==> src/rtl/ofdm_frame_timer.sv <==
// OFDM frame timer: counts accepted samples and tags each one with CP/data region,
// symbol/frame boundary and index information, one cycle after acceptance.
module ofdm_frame_timer #(
    parameter int COUNT_SIZE = 12,
    parameter int SYM_SIZE   = 8
) (
    input  logic                  clock,
    input  logic                  reset,
    input  logic                  enable,
    input  logic                  ready_in,
    input  logic                  start,
    input  logic                  abort,
    input  logic                  continuous,
    input  logic [COUNT_SIZE-1:0] fft_len,
    input  logic [COUNT_SIZE-1:0] cp_len,
    input  logic [SYM_SIZE-1:0]   syms_per_frame,
    output logic                  ready_out,
    output logic                  cp_flag,
    output logic                  control_signal,
    output logic                  sym_start,
    output logic                  frame_start,
    output logic                  frame_end,
    output logic [COUNT_SIZE-1:0] sample_idx,
    output logic [SYM_SIZE-1:0]   sym_idx,
    output logic                  busy,
    output logic                  cfg_err
);

    typedef enum logic [1:0] {IDLE, CP, DATA} state_t;

    localparam logic [COUNT_SIZE-1:0] CNT_ONE = 1;
    localparam logic [SYM_SIZE-1:0]   SYM_ONE = 1;

    state_t                state_reg, state_next;
    logic [COUNT_SIZE-1:0] sample_cnt_reg, sample_cnt_next;
    logic [SYM_SIZE-1:0]   sym_cnt_reg, sym_cnt_next;
    logic [COUNT_SIZE-1:0] fft_reg, fft_next;
    logic [COUNT_SIZE-1:0] cp_reg, cp_next;
    logic [SYM_SIZE-1:0]   syms_reg, syms_next;
    logic                  cfg_err_next;

    logic accept;
    logic last_cp, last_data, last_sym;
    logic cfg_ok_in;
    logic tag_sym_start, tag_frame_start, tag_frame_end;

    // Compares against len-1 stay within COUNT_SIZE bits, so the largest length never overflows.
    assign accept    = enable && ready_in && (state_reg != IDLE);
    assign last_cp   = (sample_cnt_reg == (cp_reg - CNT_ONE));
    assign last_data = (sample_cnt_reg == (fft_reg - CNT_ONE));
    assign last_sym  = (sym_cnt_reg == (syms_reg - SYM_ONE));
    assign cfg_ok_in = (fft_len != '0) && (syms_per_frame != '0);

    assign tag_sym_start   = (sample_cnt_reg == '0) &&
                             ((state_reg == CP) || ((state_reg == DATA) && (cp_reg == '0)));
    assign tag_frame_start = tag_sym_start && (sym_cnt_reg == '0);
    assign tag_frame_end   = (state_reg == DATA) && last_data && last_sym;

    assign busy = (state_reg != IDLE);

    always_comb begin
        state_next      = state_reg;
        sample_cnt_next = sample_cnt_reg;
        sym_cnt_next    = sym_cnt_reg;
        fft_next        = fft_reg;
        cp_next         = cp_reg;
        syms_next       = syms_reg;
        cfg_err_next    = 1'b0;

        if (abort) begin
            state_next      = IDLE;
            sample_cnt_next = '0;
            sym_cnt_next    = '0;
        end else begin
            case (state_reg)
                IDLE: begin
                    if (start) begin
                        fft_next        = fft_len;
                        cp_next         = cp_len;
                        syms_next       = syms_per_frame;
                        sample_cnt_next = '0;
                        sym_cnt_next    = '0;
                        if (cfg_ok_in)
                            state_next = (cp_len != '0) ? CP : DATA;
                        else
                            cfg_err_next = 1'b1;
                    end
                end
                CP: begin
                    if (accept) begin
                        if (last_cp) begin
                            state_next      = DATA;
                            sample_cnt_next = '0;
                        end else begin
                            sample_cnt_next = sample_cnt_reg + CNT_ONE;
                        end
                    end
                end
                DATA: begin
                    if (accept) begin
                        if (!last_data) begin
                            sample_cnt_next = sample_cnt_reg + CNT_ONE;
                        end else if (!last_sym) begin
                            sample_cnt_next = '0;
                            sym_cnt_next    = sym_cnt_reg + SYM_ONE;
                            state_next      = (cp_reg != '0) ? CP : DATA;
                        end else begin
                            sample_cnt_next = '0;
                            sym_cnt_next    = '0;
                            if (continuous) begin
                                // Frame wrap: the next frame runs on a fresh snapshot of the inputs.
                                fft_next  = fft_len;
                                cp_next   = cp_len;
                                syms_next = syms_per_frame;
                                if (cfg_ok_in) begin
                                    state_next = (cp_len != '0) ? CP : DATA;
                                end else begin
                                    state_next   = IDLE;
                                    cfg_err_next = 1'b1;
                                end
                            end else begin
                                state_next = IDLE;
                            end
                        end
                    end
                end
                default: begin
                    state_next      = IDLE;
                    sample_cnt_next = '0;
                    sym_cnt_next    = '0;
                end
            endcase
        end
    end

    always_ff @(posedge clock or posedge reset) begin
        if (reset) begin
            state_reg      <= IDLE;
            sample_cnt_reg <= '0;
            sym_cnt_reg    <= '0;
            fft_reg        <= '0;
            cp_reg         <= '0;
            syms_reg       <= '0;
            cfg_err        <= 1'b0;
            ready_out      <= 1'b0;
            cp_flag        <= 1'b0;
            control_signal <= 1'b0;
            sym_start      <= 1'b0;
            frame_start    <= 1'b0;
            frame_end      <= 1'b0;
            sample_idx     <= '0;
            sym_idx        <= '0;
        end else begin
            state_reg      <= state_next;
            sample_cnt_reg <= sample_cnt_next;
            sym_cnt_reg    <= sym_cnt_next;
            fft_reg        <= fft_next;
            cp_reg         <= cp_next;
            syms_reg       <= syms_next;
            cfg_err        <= cfg_err_next;
            ready_out      <= accept && !abort;
            if (accept && !abort) begin
                cp_flag        <= (state_reg == CP);
                control_signal <= (state_reg == DATA);
                sample_idx     <= sample_cnt_reg;
                sym_idx        <= sym_cnt_reg;
                sym_start      <= tag_sym_start;
                frame_start    <= tag_frame_start;
                frame_end      <= tag_frame_end;
            end else begin
                // Region flags and indices hold; only the boundary pulses drop.
                sym_start   <= 1'b0;
                frame_start <= 1'b0;
                frame_end   <= 1'b0;
            end
        end
    end

endmodule

==> config.mk <==
export PLATFORM = asap7
export DESIGN_NAME = ofdm_frame_timer
export DESIGN_NICKNAME = d
export VERILOG_FILES = /design/src/rtl/ofdm_frame_timer.sv
export SDC_FILE = /design/constraint.sdc
export NUM_CORES = 1
export LEC_CHECK = 0
export BUFFER_PORTS_ARGS = -buffer_cell BUFx2_ASAP7_75t_R
export CAP_MARGIN = 20
export CORE_ASPECT_RATIO = 0.7
export CORE_MARGIN = 0.5
export CORE_UTILIZATION = 50
export CORNER = TC
export CTS_CLUSTER_SIZE = 25
export DETAILED_ROUTE_END_ITERATION = 8
export PLACE_DENSITY = 0.71
export SETUP_SLACK_MARGIN = 2.0
export SYNTH_ARGS = -nofsm -noshare
export SYNTH_HDL_FRONTEND = slang
export SYNTH_SLANG_ARGS = --single-unit
==> constraint.sdc <==
# times in ps, capacitances in fF
create_clock -name clock -period 1050 [get_ports clock]
set_clock_uncertainty 10 [all_clocks]
set_input_delay 105 -clock clock [delete_from_list [all_inputs] [get_ports clock]]
set_output_delay 105 -clock clock [all_outputs]
set_load 10 [all_outputs]
==> asap7_excerpts/config.mk <==
# Excerpt of asap7/config.mk
# A value set with ?= is a default, which the design's own settings replace.
export DONT_USE_CELLS          = *x1p*_ASAP7* *xp*_ASAP7*
export DONT_USE_CELLS          += SDF* ICG*
export IO_PLACER_H             ?= M4
export IO_PLACER_V             ?= M5
export PLACE_DENSITY ?= 0.60
export MIN_ROUTING_LAYER       ?= M2
export MIN_CLK_ROUTING_LAYER   ?= M4
export MAX_ROUTING_LAYER       ?= M7
==> asap7_excerpts/tech.lef <==
# Excerpt of asap7/lef/asap7_tech_1x_201209.lef
LAYER M1
  TYPE ROUTING ;
  DIRECTION VERTICAL ;
  PITCH 0.036 ;
  WIDTH 0.018 ;
END M1
LAYER M2
  TYPE ROUTING ;
  DIRECTION HORIZONTAL ;
  WIDTH 0.018 ;
  PITCH 0.045 0.036 ;
END M2
LAYER M3
  TYPE ROUTING ;
  DIRECTION VERTICAL ;
  PITCH 0.036 ;
  WIDTH 0.018 ;
END M3
LAYER M4
  TYPE ROUTING ;
  DIRECTION HORIZONTAL ;
  PITCH 0.048 ;
  WIDTH 0.024 ;
END M4
LAYER M5
  TYPE ROUTING ;
  DIRECTION VERTICAL ;
  PITCH 0.048 ;
  WIDTH 0.024 ;
END M5
LAYER M6
  TYPE ROUTING ;
  DIRECTION HORIZONTAL ;
  PITCH 0.064 ;
  WIDTH 0.032 ;
END M6
LAYER M7
  TYPE ROUTING ;
  DIRECTION VERTICAL ;
  PITCH 0.064 ;
  WIDTH 0.032 ;
  TYPE ROUTING ;
  DIRECTION VERTICAL ;
END M7
# Excerpt of asap7/lef/asap7sc7p5t_28_R_1x_220121a.lef
SITE asap7sc7p5t
  CLASS CORE ;
  SIZE 0.054 BY 0.270 ;
END asap7sc7p5t
==> asap7_excerpts/setRC.tcl <==
# Excerpt of asap7/setRC.tcl
# kohm/um and fF/um, for estimates until the routed wires are extracted.
set_layer_rc -layer M2 -resistance 4.62311E-02 -capacitance 1.84542E-01
set_layer_rc -layer M3 -resistance 3.63251E-02 -capacitance 1.53955E-01
set_layer_rc -layer M4 -resistance 2.03083E-02 -capacitance 1.89434E-01
set_layer_rc -layer M5 -resistance 1.93005E-02 -capacitance 1.71593E-01
set_layer_rc -layer M6 -resistance 1.18619E-02 -capacitance 1.76146E-01
set_layer_rc -layer M7 -resistance 1.25311E-02 -capacitance 1.47030E-01
set_wire_rc -signal -resistance 3.23151E-02 -capacitance 1.73323E-01
set_wire_rc -clock -resistance 5.13971E-02 -capacitance 1.44549E-01
==> asap7_excerpts/cells.lib <==
/* Excerpt of the cell library that the flow read, with its values unchanged. It holds, for a
   selection of cell families, the type with the most total area after synthesis (run 1). It also
   covers part of the worst setup path after layout (run 1). Delay tables are given for some arcs of
   that path. Further tables are examples, with their first few index points only. Units and nominal
   conditions, the same in each file, are given once. Everything else is left out. */
/* asap7/lib/NLDM/asap7sc7p5t_OA_RVT_TT_nldm_211120.lib.gz */
library (asap7sc7p5t_OA_RVT_TT_nldm_211120) {
  delay_model : table_lookup;
  capacitive_load_unit (1,ff);
  leakage_power_unit : "1pW";
  time_unit : "1ps";
  voltage_unit : "1V";
  nom_temperature : 25;
  nom_voltage : 0.7;
  operating_conditions (PVT_0P7V_25C) {
    process : 1;
    temperature : 25;
    voltage : 0.7;
  }
  lu_table_template (delay_template_7x7_x1) {
    variable_1 : input_net_transition;
    variable_2 : total_output_net_capacitance;
  }
  cell (OA21x2_ASAP7_75t_R) {
    area : 0.10206;
    leakage_power () {
      value : 177.822;
    }
    pin (Y) {
      direction : output;
      function : "(A1 * B) + (A2 * B)";
      timing () {
        related_pin : "A2";
        timing_sense : positive_unate;
        timing_type : combinational;
        cell_fall (delay_template_7x7_x1) {
          index_1 ("5, 10, 20, 40, 80, 160, 320");
          index_2 ("1.44, 2.88, 5.76, 11.52, 23.04, 46.08, 92.16");
          values ( \
            "23.7496, 27.2029, 32.9431, 43.0255, 62.0723, 99.6304, 174.522", \
            "25.1128, 28.5773, 34.3032, 44.415, 63.4473, 101.005, 175.893", \
            "28.2634, 31.7266, 37.4671, 47.5623, 66.6215, 104.268, 179.098", \
            "34.282, 37.7652, 43.53, 53.5663, 72.6427, 110.264, 185.039", \
            "42.9291, 46.6267, 52.5942, 62.9456, 82.053, 119.585, 194.456", \
            "55.0393, 59.0121, 65.3016, 75.7632, 95.0174, 132.842, 207.39", \
            "71.4792, 75.9554, 82.7653, 93.5677, 112.82, 150.28, 225.441" \
          );
        }
      }
    }
    pin (A1) {
      direction : input;
      capacitance : 0.554684;
      rise_capacitance : 0.547145;
      fall_capacitance : 0.554684;
    }
    pin (A2) {
      direction : input;
      capacitance : 0.584891;
      rise_capacitance : 0.583924;
      fall_capacitance : 0.584891;
    }
    pin (B) {
      direction : input;
      capacitance : 0.572654;
      rise_capacitance : 0.572654;
      fall_capacitance : 0.565111;
    }
  }
}
/* asap7/lib/NLDM/asap7sc7p5t_SEQ_RVT_TT_nldm_220123.lib */
library (asap7sc7p5t_SEQ_RVT_TT_nldm_220123) {
  power_lut_template (passive_power_template_7x1) {
    variable_1 : input_transition_time;
  }
  cell (DFFASRHQNx1_ASAP7_75t_R) {
    area : 0.37908;
    leakage_power () {
      value : 288.555;
    }
    pin (QN) {
      direction : output;
      function : "IQN";
    }
    pin (CLK) {
      direction : input;
      capacitance : 0.462899;
      rise_capacitance : 0.462899;
      fall_capacitance : 0.461096;
      internal_power () {
        when : "(!D * !RESETN * !SETN * !QN)";
        rise_power (passive_power_template_7x1) {
          index_1 ("5, 10, 20");
          values ( \
            "0.267014, 0.264108, 0.259228" \
          );
        }
      }
    }
    pin (D) {
      direction : input;
      capacitance : 0.561679;
      rise_capacitance : 0.561679;
      fall_capacitance : 0.558755;
    }
    pin (RESETN) {
      direction : input;
      capacitance : 0.73979;
      rise_capacitance : 0.73979;
      fall_capacitance : 0.737324;
    }
    pin (SETN) {
      direction : input;
      capacitance : 1.07945;
      rise_capacitance : 1.07724;
      fall_capacitance : 1.07945;
    }
    ff (IQN,IQNN) {
      clear : "!SETN";
      clocked_on : "CLK";
      next_state : "!D";
      preset : "!RESETN";
    }
  }
}
/* asap7/lib/NLDM/asap7sc7p5t_SIMPLE_RVT_TT_nldm_211120.lib.gz */
library (asap7sc7p5t_SIMPLE_RVT_TT_nldm_211120) {
  lu_table_template (delay_template_7x7_x1) {
    variable_1 : input_net_transition;
    variable_2 : total_output_net_capacitance;
  }
  cell (AND4x1_ASAP7_75t_R) {
    area : 0.10206;
    pin (Y) {
      direction : output;
      function : "(A * B * C * D)";
      timing () {
        related_pin : "C";
        timing_sense : positive_unate;
        timing_type : combinational;
        cell_rise (delay_template_7x7_x1) {
          index_1 ("5, 10, 20, 40, 80, 160, 320");
          index_2 ("0.72, 1.44, 2.88, 5.76, 11.52, 23.04, 46.08");
          values ( \
            "29.1227, 33.2844, 40.2622, 52.5366, 75.6765, 121.208, 212.035", \
            "30.149, 34.2981, 41.2794, 53.57, 76.6978, 122.235, 213.059", \
            "31.9729, 36.1195, 43.0939, 55.3747, 78.5189, 124.06, 214.892", \
            "35.315, 39.5005, 46.5106, 58.8373, 81.9957, 127.555, 218.387", \
            "40.4174, 44.717, 51.9098, 64.4859, 87.8195, 133.384, 224.23", \
            "48.2409, 52.7504, 60.1525, 72.8485, 96.2897, 142.225, 233.187", \
            "58.9637, 63.9087, 71.7475, 84.7409, 108.339, 154.215, 245.122" \
          );
        }
      }
    }
    pin (A) {
      direction : input;
      capacitance : 0.59462;
      rise_capacitance : 0.593463;
      fall_capacitance : 0.59462;
    }
    pin (B) {
      direction : input;
      capacitance : 0.552521;
      rise_capacitance : 0.552521;
      fall_capacitance : 0.541169;
    }
    pin (C) {
      direction : input;
      capacitance : 0.549304;
      rise_capacitance : 0.549304;
      fall_capacitance : 0.53609;
    }
    pin (D) {
      direction : input;
      capacitance : 0.567779;
      rise_capacitance : 0.567779;
      fall_capacitance : 0.554802;
    }
  }
  cell (OR4x1_ASAP7_75t_R) {
    area : 0.10206;
    leakage_power () {
      value : 88.8269;
    }
    pin (Y) {
      direction : output;
      function : "(A) + (B) + (C) + (D)";
    }
    pin (A) {
      direction : input;
      capacitance : 0.596175;
      rise_capacitance : 0.596175;
      fall_capacitance : 0.592498;
    }
    pin (B) {
      direction : input;
      capacitance : 0.551855;
      rise_capacitance : 0.541074;
      fall_capacitance : 0.551855;
    }
    pin (C) {
      direction : input;
      capacitance : 0.547777;
      rise_capacitance : 0.537029;
      fall_capacitance : 0.547777;
    }
    pin (D) {
      direction : input;
      capacitance : 0.567232;
      rise_capacitance : 0.554792;
      fall_capacitance : 0.567232;
    }
  }
}
Yosys cells after proc, flatten, opt, wreduce, memory -nomap -nowiden
Index checks and enable logic that the tools add are counted.
{"block": "totals", "reg_bits": 81, "word_cells": 118, "output_inout_bits": 28, "input_bits": 39}
{"block": "classes", "n_addsub": 5, "n_eq_ne": 17, "reduce_logical": 25, "mux": 55, "bitwise": 1}
{"op": "2-to-1 mux 12 bit", "n": 16}
{"op": "2-to-1 mux 8 bit", "n": 10}
{"op": "case mux 12 bit (2 select lines)", "n": 2}
{"op": "case mux 12 bit (3 select lines)", "n": 1}
{"op": "nonzero test 12 bit", "n": 3}
{"op": "equality test 12 bit", "n": 2}
{"op": "logical NOT 12 bit", "n": 2}
{"op": "2-to-1 mux 2 bit", "n": 12}
{"op": "case mux 8 bit (3 select lines)", "n": 1}
{"op": "subtractor 12 x 1 -> 12 bit (second input constant)", "n": 2}
{"op": "inequality test 3 bit (second input constant)", "n": 6}
{"op": "case mux 8 bit (2 select lines)", "n": 1}
{"op": "adder 12 x 1 -> 12 bit (second input constant)", "n": 1}
{"op": "inequality test 2 bit (second input constant)", "n": 6}
{"op": "2-to-1 mux 1 bit", "n": 10}
{"op": "logical AND 1 bit", "n": 9}
{"op": "adder 8 x 1 -> 8 bit (second input constant)", "n": 1}
{"op": "equality test 8 bit", "n": 1}
{"op": "logical NOT 8 bit", "n": 1}
{"op": "nonzero test 8 bit", "n": 1}
{"op": "subtractor 8 x 1 -> 8 bit (second input constant)", "n": 1}
{"op": "AND reduction 7 bit", "n": 1}
{"op": "case mux 2 bit (3 select lines)", "n": 1}
{"op": "AND reduction 6 bit", "n": 1}
{"op": "other kinds (10)", "n": 11}

Longest topological paths before layout
Gate-level depths: netlist (run 1).
{"block": "depth", "depth_word": 9, "mapped_depth": 10, "mapped_depth_nobuf": 7}

Worst setup path before layout (run 1)
OpenSTA, ideal clock, no wires.
{"block": "synth_timing", "path_type": "register to register", "startpoint": "register fft_reg[2]", "endpoint": "register fft_reg[2]", "synth_period_minus_slack_ps": 380.6, "path_buffers": 1, "t_required_ps": 1031.6, "t_arrival_ps": 362.2, "setup_ps": 8.4, "stages_incl_launch_ff": 9, "setup_slack_ps": 669.4, "cell_sequence": "DFFASRHQNx1 -> AND3x1 -> AND3x1 -> XNOR2x2 -> OR5x1 -> OA31x2 -> BUFx2 -> OR4x1 -> OA21x2"}
{"block": "synth_between", "elab_chain_len": 4}
{"element": "start: declaration", "line_no": "37", "text": "logic [COUNT_SIZE-1:0] fft_reg, fft_next;"}
{"element": "start signal: assignment", "line_no": "157", "text": "fft_reg <= fft_next;"}
{"element": "subtractor 12 x 1 -> 12 bit", "line_no": "50", "text": "assign last_data = (sample_cnt_reg == (fft_reg - CNT_ONE));"}
{"element": "equality test 12 bit", "line_no": "50"}
{"element": "inequality test 2 bit (no source line)"}
{"element": "AND reduction 7 bit (no source line)"}
Every way passes these cells.
A chain may end at the register's enable or synchronous reset.

Final worst setup path (run 1)
{"block": "layout_timing", "startpoint": "register fft_reg[0]", "endpoint": "register fft_reg[7]"}
Same word-level chain as after synthesis.

The excerpt's cells in the synthesized netlist (run 1)
{"cell_type": "DFFASRHQNx1", "n": 81, "area_um2": 30.705}
{"cell_type": "OA21x2", "n": 59, "area_um2": 6.022}
{"cell_type": "OR4x1", "n": 45, "area_um2": 4.593}
{"cell_type": "AND4x1", "n": 23, "area_um2": 2.347}
{"cell_type": "types not in the excerpt (40)", "n": 406, "area_um2": 39.716}
{"cell_type": "all cells", "n": 614, "area_um2": 83.383}

Slew, load and delay along the final worst setup path (run 1)
With extracted wires. A load is pins plus wire; the timer also models wire resistance, so a delay can differ from the table's value at that load.
{"block": "layout_path_start", "path_type": "register to register", "launch_clk_at_ps": 64.0}
{"cell_type": "DFFASRHQNx1", "arc": "CLK -> QN", "edge_in_out": "rise -> rise", "input_wire_delay_ps": 0.0, "in_slew_ps": 23.0, "load_fF": 6.93, "arc_delay_ps": 89.6, "out_arrival_ps": 153.6}
{"cell_type": "AND5x2", "arc": "C -> Y", "edge_in_out": "rise -> rise", "input_wire_delay_ps": 0.4, "in_slew_ps": 75.3, "load_fF": 9.54, "arc_delay_ps": 68.5, "out_arrival_ps": 222.4}
{"cell_type": "AND4x1", "arc": "C -> Y", "edge_in_out": "rise -> rise", "input_wire_delay_ps": 1.5, "in_slew_ps": 55.1, "load_fF": 1.56, "arc_delay_ps": 42.0, "out_arrival_ps": 266.0}
{"cell_type": "XNOR2x1", "arc": "B -> Y", "edge_in_out": "rise -> fall", "input_wire_delay_ps": 0.1, "in_slew_ps": 22.6, "load_fF": 3.06, "arc_delay_ps": 19.2, "out_arrival_ps": 285.3}
{"cell_type": "NAND3x1", "arc": "C -> Y", "edge_in_out": "fall -> rise", "input_wire_delay_ps": 0.4, "in_slew_ps": 26.4, "load_fF": 1.21, "arc_delay_ps": 24.0, "out_arrival_ps": 309.7}
{"cell_type": "OA31x2", "arc": "A3 -> Y", "edge_in_out": "rise -> rise", "input_wire_delay_ps": 0.1, "in_slew_ps": 25.6, "load_fF": 24.52, "arc_delay_ps": 71.8, "out_arrival_ps": 381.6}
{"cell_type": "NOR3x2", "arc": "C -> Y", "edge_in_out": "rise -> fall", "input_wire_delay_ps": 14.0, "in_slew_ps": 130.4, "load_fF": 23.41, "arc_delay_ps": 89.6, "out_arrival_ps": 485.2}
{"cell_type": "OA21x2", "arc": "A2 -> Y", "edge_in_out": "fall -> fall", "input_wire_delay_ps": 6.6, "in_slew_ps": 139.2, "load_fF": 0.67, "arc_delay_ps": 49.8, "out_arrival_ps": 541.6}
{"block": "layout_path_end", "t_arrival_ps": 541.6, "t_required_ps": 1100.5, "setup_slack_ps": 558.9}

==> metrics.md, run 1 <==
| Metric | Value |
|---|---|
| Violation count after the first detailed-routing iteration | `198` |
| Clock Power Share | `13.2%` |
| Total Neg Setup Slack | `0 ps` |
| Transition at the pin with the smallest max-transition slack | `251 ps` |
| All-layer global routing usage | `11.3%` |
| Highest-count cells in the layout ignoring fill and taps | `INVx1, DFFASRHQNx1, TIEHIx1, BUFx2, OA21x2` |
| Minimum period implied by the final worst setup slack | `491 ps` |
| Number of antenna diodes | `0` |
| Relative contribution of sequential cells to total power | `34.5%` |
| Clock tree root driver cell | `BUFx4` |
| Count of port buffers added during placement | `66` |
| PostCTS Resize Cnt | `0` |
| Num rows | `39` |
| Post-synthesis sequential area ratio | `36.8%` |
| Top flip-flop cell by instance count after synthesis | `DFFASRHQNx1` |
| Detailed-routing iteration count for the pre-antenna-repair pass | `4` |
| Via-per-instance ratio | `approximately 7.7` |
| Arrival time of the worst setup path | `542 ps` |
| Number of pins with negative max-slew slack in the final report | `0` |
| Largest fanout of any net on the critical path | `33` |
| Total wire length | `1740 um` |
| Critical path type | `reg2reg` |
| Crit path capture type | `flop` |
| Internal Dissipation | `between 0.2 and 0.3 mW` |
| Cell count of the worst hold path | `1` |
| Total congestion overflow | `0` |
| Number of global-route vias before repair | `around 5500` |
| Via count | `6241` |
| HPWL reported at the end of detailed placement | `1310 um` |
| Fraction of power spent switching nets | `around 45%` |
| Critical Path Source Type | `flop` |
| Worst stage delay on the critical path | `90 ps` |
| Post-CTS Hold Buffers | `0` |
| Fraction of registers with async set/reset | `between 90% and 100%` |
| CTS Sinks | `81` |
| Die area | `194 um^2` |
| Detail Route M4 WL | `226 um` |
| Placeable core region | `162 um^2` |
| Post-route DRC violation count | `0` |
| Setup repair after global routing missed its margin | `no` |
| R2R Path Start | `fft_reg[0]` |
| Largest net degree at the start of global routing | `47` |
| Global-route wire length before repair | `between 2000 and 3000 um` |
| Worst r2r path cells | `7` |
| Leakage power summed over all cells | `64.0 nW` |
| Number of nets in the finished design | `769` |
| Post-CTS clock slew at the launch and capture registers of the worst setup and hold paths | `24 ps` |
| Cell area after synthesis | `83.4 um^2` |
| Count of filler cells inserted in the layout | `835` |
| Number of clock buffers inserted by TritonCTS | `9` |
| Number of failing setup endpoints in the final timing report | `0` |
| Pwr per Cell Area | `5240 nW/um^2` |
| Worst hold path type | `reg2reg` |
| Clock tree from TritonCTS | `built` |
| Count of unique library cells instantiated by Yosys | `44` |
| Number of failing hold endpoints at the final stage | `0` |
| Height of the die | `11.8 um` |
| Slowest library cell on the worst path | `DFFASRHQNx1` |
| Insertion delay of the later-clocked pin in the worst-skew pair | `66 ps` |
| Critical path data required time | `1101 ps` |
| Sw Pwr | `approximately 0.22 mW` |
| Number of warning messages in the yosys log | `1` |
| Average detailed-routed wire length per instance | `2.13 um` |
| Setup Fix Bufs, Post-CTS | `0` |
| M3 Wirelength | `752 um` |
| Normalized max-slew margin | `roughly 22%` |
| Initial core utilization | `between 50% and 60%` |
| Share of final-layout standard cells stronger than drive strength 1 | `32.1%` |
| Max Freq | `around 2000 MHz` |
| Worst min-delay path endpoint | `sample_idx[5]` |
| M2 wire length | `731 um` |
| Fraction of the cycle the final worst path needs | `about 47%` |
| Cells after synthesis | `614` |
| First element of the critical path | `fft_reg[0]` |
| Leading cell type in the layout, fill and taps excluded | `INVx1` |
| Horizontal extent of the die | `between 15 and 20 um` |
| Count of nets left with antenna violations after detail routing | `0` |
| Worst supply voltage drop on vdd | `2.35 mV` |
| Maximum buffer depth of the clock tree | `2` |
| Overall power | `0.484 mW` |
| Flop-to-flop setup slack | `roughly 560 ps` |
| Run status | `completed` |
| Number of ports placed on the die boundary | `67` |
| Worst setup timing slack at the placement stage | `about 570 ps` |
| Routability-driven placement congestion ratio | `between 0.5 and 0.6` |
| Hold_sp | `sample_idx[5]` |
| Total of max-cap violations | `0` |
| End of the worst register-to-register path | `fft_reg[7]` |
| Area growth syn-to-layout | `10.9%` |
| H-tree levels | `3` |
| Worst Setup Slack, final | `559 ps` |
| Syn Area/Cell | `0.136 um^2` |
| Number of synthesized register bits | `between 80 and 90` |
| Cell-by-cell listing of the critical path | `AND5x2, AND4x1, XNOR2x1, NAND3x1, OA31x2, NOR3x2, OA21x2` |
| Combinational fraction of design power | `52.4%` |
-- worst max path at each step --
stage            endpoint  slack (ps)
6_report       fft_reg[7]         559
3_3_place_gp   fft_reg[6]         584
5_1_grt        fft_reg[4]         547
3_5_place_dp   fft_reg[7]         573
4_1_cts        fft_reg[3]         569
2_1_floorplan  fft_reg[2]         669
-- synthesized netlist by cell type (16+ instances only) --
cell          n  area [um^2]
OR4x1        45         4.59
OA21x2       59         6.02
XNOR2x2      22         3.53
AO221x1      16         2.33
NAND2x1      47         4.11
INVx1        86         3.76
XOR2x2       17         2.73
BUFx2        29         2.11
DFFASRHQNx1  81         30.7
AND4x1       23         2.35
AND3x1       23         2.01
OR3x1        16         1.40
OR2x2        17         1.49
NOR2x1       19         1.66
-- routing by layer --
layer	vias up	share of wire [%]	track usage, %
M5	0	1.4	2.43
M7	-	0	0
M1	2294	-	-
M6	0	0	0
M2	3418	42	31.3
M4	29	13	3.17
M3	500	43	19.1
-- through the flow --
step	instances	utilization, %	hold WS [ps]	area (um^2)
6_report	813	57.1	51.1	92.5
5_1_grt	813	57.1	52.1	92.5
4_1_cts	813	57.1	50.6	92.5
3_5_place_dp	797	55.9	51.5	90.5
3_3_place_gp	797	55.9	49.0	90.5
2_1_floorplan	694	-	46.0	86.9
-- critical path, delay by kind of cell, from the launching register on --
kind                      cells  cell delay (ps)
and+or+nand+nor               4              224
DFF                           1               90
AOI/OAI and AO/OA             2              122
xor gates and xnor gates      1               19
-- layout make-up --
class	count	area, um^2	area share (%)
timing repair buffer	67	4.90	5.30
multi-input combinational	404	45.3	49.0
inverter	86	3.79	4.10
clock inverter	2	0.190	0.205
tie	81	3.54	3.83
sequential	81	30.7	33.2
tap	78	2.27	2.46
clock buffer	14	1.78	1.92
-- power by group through the flow --
| stage | Clock (mW) | Sequential, mW | Combinational [mW] |
|---|---|---|---|
| after floorplan | 0 | 0.156 | 0.233 |
| after global placement | 0 | 0.168 | 0.250 |
| after detailed placement | 0 | 0.169 | 0.253 |
| after CTS | 0.0645 | 0.166 | 0.253 |
| after global routing | 0.0672 | 0.170 | 0.264 |
| final | 0.0638 | 0.167 | 0.254 |
-- cell families after synthesis --
kind of cell,Yosys count,synth area share (%)
and+or+nand+nor,231,27.5
buffers and inverters,128,8.76
other,1,0.0525
AOI/OAI and AO/OA,133,19.1
xor gates and xnor gates,40,7.71
DFF,81,36.8
Note: power is estimated with default switching activity, not from simulation.
==> inputs of run 2 (changes only) <==
- ABC_AREA: default -> 1
- clock period: 1050 -> 473 ps (I/O delays scaled with it)
==> metrics.md, run 2 <==
| Metric | Value |
|---|---|
| Main area contributors after synthesis | `DFFASRHQNx1, NOR2x1, NAND2x1` |
| Height of the die | `12.3 um (+4.5%)` |
| Post-route DRC violation count | `0 (unchanged)` |
| Slowest library cell on the worst path | `DFFASRHQNx1` |
| Total congestion overflow | `0 (unchanged)` |
| Worst stage delay on the critical path | `84 ps (-6 ps)` |
| Cell-by-cell listing of the critical path | `NAND2x2, NOR2x2, NAND2x2, NOR2x1, NAND2x1, NAND3x1, NAND2x1, NOR2x1, AOI21x1, BUFx10, NOR3x1, NOR2x1` |
| Number of antenna diodes | `0 (unchanged)` |
| Synth cell count leaders | `NOR2x1, INVx1, DFFASRHQNx1` |
| Worst supply voltage drop on vdd | `5.33 mV (+130%)` |
| Leakage power summed over all cells | `72.4 nW (+13%)` |
| Die area | `212 um^2 (+9.3%)` |
| Insertion delay of the later-clocked pin in the worst-skew pair | `66 ps (about the same)` |
| Worst setup timing slack at the placement stage | `30.2 ps (-543 ps)` |
| Post-synth top area share | `33.5% (-3.3 points)` |
| Post-Place Cells | `932 (+17%)` |
| Cell Area, Placed | `101 um^2 (+12%)` |
| Number of global-route vias before repair | `5816 (+6.7%)` |
| Share of final-layout standard cells stronger than drive strength 1 | `26.3% (-5.8 points)` |
| Number of failing setup endpoints in the final timing report | `0 (unchanged)` |
| Total Neg Setup Slack | `0 ps (unchanged)` |
| CP top delay family | `simple AND/OR/NAND/NOR gates` |
| Library cell with the highest instance count after synthesis | `NOR2x1` |
| Num rows | `41 (+5.1%)` |
| Post-CTS clock slew at the launch and capture registers of the worst setup and hold paths | `25 ps (+2 ps)` |
| Normalized max-slew margin | `34.6% (+13 points)` |
| Hold_sp | `start` |
| Number of warning messages in the yosys log | `1 (unchanged)` |
| All-layer global routing usage | `10.4% (-0.86 points)` |
| Number of synthesized register bits | `81 (unchanged)` |
| Total of max-cap violations | `0 (unchanged)` |
| Run status | `completed` |
| Global-route wire length before repair | `2860 um (+3.4%)` |
| Violation count after the first detailed-routing iteration | `98 (-51%)` |
| Buffers & Inverters on Critical Path | `1 (+1)` |
| Total wire length | `1760 um (+1.3%)` |
| R2R Path Start | `fft_reg[3]` |
| Largest net degree at the start of global routing | `53 (+13%)` |
| Worst hold path type | `in2reg` |
| Largest fanout of any net on the critical path | `52 (+58%)` |
| Number of nets in the finished design | `920 (+20%)` |
| Via-per-instance ratio | `6.59 (-14%)` |
| Horizontal extent of the die | `17.2 um (+4.6%)` |
| Transition at the pin with the smallest max-transition slack | `209 ps (-41.5 ps)` |
| Average detailed-routed wire length per instance | `1.82 um (-15%)` |
| Highest-count cells in the layout ignoring fill and taps | `NOR2x1, INVx1, BUFx2, DFFASRHQNx1, TIEHIx1` |
| Area growth syn-to-layout | `14.2%` |
| Critical path data required time | `511 ps (-589 ps)` |
| Cells after synthesis | `718 (+17%)` |
| PostCTS Resize Cnt | `0 (unchanged)` |
| Number of clock buffers inserted by TritonCTS | `9 (unchanged)` |
| Post-synthesis sequential area ratio | `33.5% (-3.3 points)` |
| Syn Area/Cell | `0.128 um^2 (-5.9%)` |
| Number of failing hold endpoints at the final stage | `0 (unchanged)` |
| Detailed-routing iteration count for the pre-antenna-repair pass | `3 (-1)` |
| Final standard cell count with taps included and fillers excluded | `967 (+19%)` |
| Routability-driven placement congestion ratio | `0.572 (-1.1%)` |
| Fraction of the cycle the final worst path needs | `96.0% (+49 points)` |
| Maximum buffer depth of the clock tree | `2 (unchanged)` |
| Arrival time of the worst setup path | `492 ps (-50 ps)` |
| Final design area excluding fillers | `105 um^2 (+13%)` |
| Critical path type | `reg2reg` |
| Post-CTS Hold Buffers | `20 (+20)` |
| Placeable core region | `179 um^2 (+10%)` |
| Count of port buffers added during placement | `66 (unchanged)` |
| Minimum period implied by the final worst setup slack | `454 ps (-37.3 ps)` |
| H-tree levels | `3 (unchanged)` |
| Clock tree from TritonCTS | `built` |
| Cell area after synthesis | `91.7 um^2 (+10%)` |
| Biggest area consumer among synthesized cells | `DFFASRHQNx1` |
| Number of pins with negative max-slew slack in the final report | `0 (unchanged)` |
| Critical Path Source Type | `flop` |
| Max Freq | `2200 MHz (+8.2%)` |
| Via count | `6377 (+2.2%)` |
| Clock tree root driver cell | `BUFx4` |
| Count of unique library cells instantiated by Yosys | `30 (-32%)` |
| Setup Fix Bufs, Post-CTS | `0 (unchanged)` |
| Fraction of registers with async set/reset | `100% (unchanged)` |
| Cell seen most often among critical-path stages | `NOR2x1` |
| Setup repair after global routing missed its margin | `no` |
| HPWL reported at the end of detailed placement | `1380 um (+5.7%)` |
| Count of filler cells inserted in the layout | `975 (+17%)` |
| Pwr per Cell Area | `11700 nW/um^2 (+120%)` |
| Number of ports placed on the die boundary | `67 (unchanged)` |
| Initial core utilization | `51.3% (-0.14 points)` |
| Worst Setup Slack, final | `19.2 ps (-540 ps)` |
| First element of the critical path | `fft_reg[3]` |
| Crit path capture type | `flop` |
| CTS Sinks | `81 (unchanged)` |
| Leading cell type in the layout, fill and taps excluded | `NOR2x1` |
| Top flip-flop cell by instance count after synthesis | `DFFASRHQNx1` |
| Count of nets left with antenna violations after detail routing | `0 (unchanged)` |
-- run 2: worst min-delay path, delay by kind of cell --
family | cells | cell delay (ps)
and+or+nand+nor | 1 | 16
AOI/OAI and AO/OA | 1 | 10
buffers and inverters | 2 | 26
-- run 2: final cells by class --
class | count | area [um^2] | area share, %
Clock buffer | 10 | 1.12 | 1.07
Tap cell | 82 | 2.39 | 2.28
Tie cell | 81 | 3.54 | 3.38
Timing Repair Buffer | 103 | 7.99 | 7.63
Sequential cell | 81 | 30.7 | 29.3
Multi-Input combinational cell | 497 | 53.6 | 51.1
Clock inverter | 5 | 0.671 | 0.640
Inverter | 108 | 4.75 | 4.54
-- run 2: where the power goes --
| part | switching, mW | internal (mW) | total, mW |
|---|---|---|---|
| Clock | 0.0745 | 0.0489 | 0.123 |
| Combinational | 0.454 | 0.290 | 0.744 |
| Sequential | 0.0825 | 0.280 | 0.362 |
| Total | 0.611 | 0.618 | 1.23 |
-- run 2: kinds of logic after synthesis --
logic type / share of synthesized area (%)
flops: 33.5
compound gates: 15.1
xor+xnor: 7.89
buf+inv: 8.08
simple gates: 35.4
other cells: 0.0477
-- run 2: routing by layer --
layer	track usage, %	routed length (um)
M2	27.8	807
M3	19.1	784
M4	2.46	142
M6	0	0
M5	1.91	24
M7	0	0
-- run 2: through the flow --
step           power (mW)  hold slack, ps  utilization, %
5_1_grt              1.28            3.52            58.6
4_1_cts              1.23            4.29            58.6
2_1_floorplan        1.02            48.5               -
6_report             1.23            6.76            58.6
3_5_place_dp         1.11            63.1            56.8
3_3_place_gp         1.10            62.4            56.8
-- run 2: final timing paths --
path / end / slack, ps / depth (start not counted)
worst max-delay path: cp_reg[0] / 19 / 12
worst min-delay path: cfg_err / 7 / 4
worst max register to register: cp_reg[0] / 19 / 12
worst min register to register: sym_idx[7] / 61 / 2
max in group asynchronous: state_reg[0] / 337 / 3
min in group asynchronous: sym_idx[3] / 8 / 2
==> inputs of run 3 (changes only) <==
- ABC_AREA: 1 -> default
==> metrics.md, run 3 (synthesis results as in run 1) <==
| Metric | Value |
|---|---|
| Run status | `completed` |
| Fraction of the cycle the final worst path needs | `93.4% (-2.5 points)` |
| Number of failing setup endpoints in the final timing report | `0 (unchanged)` |
| Clock tree from TritonCTS | `built` |
| Minimum period implied by the final worst setup slack | `442 ps (-11.9 ps)` |
| Footprint of the multi-input gates | `45.3 um^2 (-15%)` |
| Number of global-route vias before repair | `5346 (-8.1%)` |
| Initial core utilization | `51.5% (+0.14 points)` |
| Number of pins with negative max-slew slack in the final report | `0 (unchanged)` |
| Area growth syn-to-layout | `13.4%` |
| Total of max-cap violations | `0 (unchanged)` |
| Number of clock buffers inserted by TritonCTS | `9 (unchanged)` |
| Setup repair after global routing missed its margin | `no` |
| M3 Wirelength | `738 um (-5.9%)` |
| Global-route wire length before repair | `2700 um (-5.4%)` |
| Final design area excluding fillers | `94.6 um^2 (-9.7%)` |
| Cell Area, Placed | `91.8 um^2 (-9.5%)` |
| M2 wire length | `745 um (-7.7%)` |
| Total wire length | `1720 um (-2.0%)` |
| Arrival time of the worst setup path | `481 ps (-11 ps)` |
| Detail Route M4 WL | `220 um (+55%)` |
| Detailed-routing iteration count for the pre-antenna-repair pass | `4 (+1)` |
| Setup Fix Bufs, Post-CTS | `0 (unchanged)` |
| CTS Sinks | `81 (unchanged)` |
| Count of filler cells inserted in the layout | `854 (-12%)` |
| Average detailed-routed wire length per instance | `2.07 um (+14%)` |
| Routability-driven placement congestion ratio | `0.577 (+0.87%)` |
| Crit path capture type | `flop` |
| Via-per-instance ratio | `7.54 (+14%)` |
| Post-CTS clock slew at the launch and capture registers of the worst setup and hold paths | `27 ps (about the same)` |
| Number of nets in the finished design | `787 (-14%)` |
| Post-route DRC violation count | `0 (unchanged)` |
| Post-CTS Hold Buffers | `0 (-100%)` |
| Num rows | `39 (-4.9%)` |
| Die area | `194 um^2 (-8.5%)` |
| Number of ports placed on the die boundary | `67 (unchanged)` |
| PostCTS Resize Cnt | `0 (unchanged)` |
| Share of final-layout standard cells stronger than drive strength 1 | `33.7% (+7.4 points)` |
| Count of port buffers added during placement | `66 (unchanged)` |
| Height of the die | `11.8 um (-4.3%)` |
| Worst hold path type | `in2reg` |
| H-tree levels | `3 (unchanged)` |
| All-layer global routing usage | `11.0% (+0.61 points)` |
| Leakage power summed over all cells | `67.5 nW (-6.8%)` |
| Max Freq | `2260 MHz (+2.7%)` |
| HPWL reported at the end of detailed placement | `1310 um (-5.2%)` |
| Register area | `30.7 um^2 (unchanged)` |
| Maximum buffer depth of the clock tree | `2 (unchanged)` |
| Total Neg Setup Slack | `0 ps (unchanged)` |
| Worst supply voltage drop on vdd | `5.13 mV (-3.7%)` |
| Horizontal extent of the die | `16.4 um (-4.4%)` |
| Violation count after the first detailed-routing iteration | `219 (+120%)` |
| Transition at the pin with the smallest max-transition slack | `127 ps (-82.2 ps)` |
| Leading cell type in the layout, fill and taps excluded | `INVx1` |
| Placeable core region | `162 um^2 (-9.3%)` |
| Pwr per Cell Area | `11300 nW/um^2 (-3.9%)` |
| Normalized max-slew margin | `60.2% (+26 points)` |
| Via count | `6264 (-1.8%)` |
| Total congestion overflow | `0 (unchanged)` |
| Number of antenna diodes | `0 (unchanged)` |
| Largest fanout of any net on the critical path | `32 (-38%)` |
| Final standard cell utilization of the core | `58.4% (-0.22 points)` |
| Count of nets left with antenna violations after detail routing | `0 (unchanged)` |
| Critical Path Source Type | `flop` |
| Clock tree root driver cell | `BUFx4` |
| Critical path type | `reg2reg` |
| Critical path data required time | `512 ps (about the same)` |
| Number of failing hold endpoints at the final stage | `0 (unchanged)` |
| Largest net degree at the start of global routing | `82 (+55%)` |
| Insertion delay of the later-clocked pin in the worst-skew pair | `66 ps (about the same)` |
| Highest-count cells in the layout ignoring fill and taps | `INVx1, DFFASRHQNx1, TIEHIx1, BUFx2, OA21x2` |
==> run 3: changes by cell type in the layout (fill, tap and decap cells not counted), sizes merged, moves of 15 or more <==
cell and change:
NOR2 -97, NAND2 -40, OR4 +38, OAI21 -26, OA21 +25, NOR3 -23
INV -22, AOI21 -21, XOR2 -18, BUF -17, AO221 +16, OR2 +15
==> run 3: metrics by stage <==
step | instances | hold WS (ps) | total power, mW | setup WS (ps)
after global placement | 811 | 48.8 | 0.932 | 46.9
after floorplan | 694 | 46.0 | 0.864 | 92.4
after detailed placement | 811 | 52.2 | 0.942 | 38.2
after global routing | 831 | 6.21 | 1.10 | 20.0
after CTS | 827 | 6.46 | 1.06 | 35.1
final | 831 | 8.60 | 1.07 | 31.0
==> run 3: path summary, 6_finish.rpt <==
| check | from | end | slack, ps | cells after the start |
|---|---|---|---|---|
| hold reg to reg | sample_idx[5] | sample_idx[5] | 50 | 1 |
| hold / removal | abort | sample_cnt_reg[0] | 9 | 3 |
| max in group asynchronous | reset | fft_reg[4] | 339 | 7 |
| setup / recovery | fft_reg[2] | fft_reg[9] | 31 | 7 |
| setup reg to reg | fft_reg[2] | fft_reg[9] | 31 | 7 |
| min in group asynchronous | reset | sym_idx[2] | 12 | 5 |
==> run 3: routing by layer <==
layer	vias to the layer above	share of wire [%]	GRT usage, %
M1	2328	-	-
M2	3418	43	31.0
M3	499	43	18.6
M4	19	13	3.34
M5	0	1.1	1.78
M6	0	0	0
M7	-	0	0
==> run 3: final cells by class <==
cell class / count / share of cell area, %
inverter: 86 / 4.01
sequential: 81 / 32.5
timing repair buffer: 85 / 7.49
tap: 78 / 2.40
clock buffer: 11 / 1.26
tie: 81 / 3.75
clock inverter: 5 / 0.709
multi-input combinational: 404 / 47.9
==> run 3: critical path, cell delays in order (launching register included) <==
cell and delay, ps:
DFFASRHQNx1 84, AND3x1 49, AND3x1 37, XNOR2x2 38, OR5x1 47, OA31x2 46, NOR3x2 65, OA21x2 41
==> run 3: power by group <==
group	internal, mW	total [mW]	switching (mW)
clock	0.0508	0.126	0.0753
sequential	0.282	0.365	0.0831
combinational	0.248	0.576	0.328
total	0.581	1.07	0.487
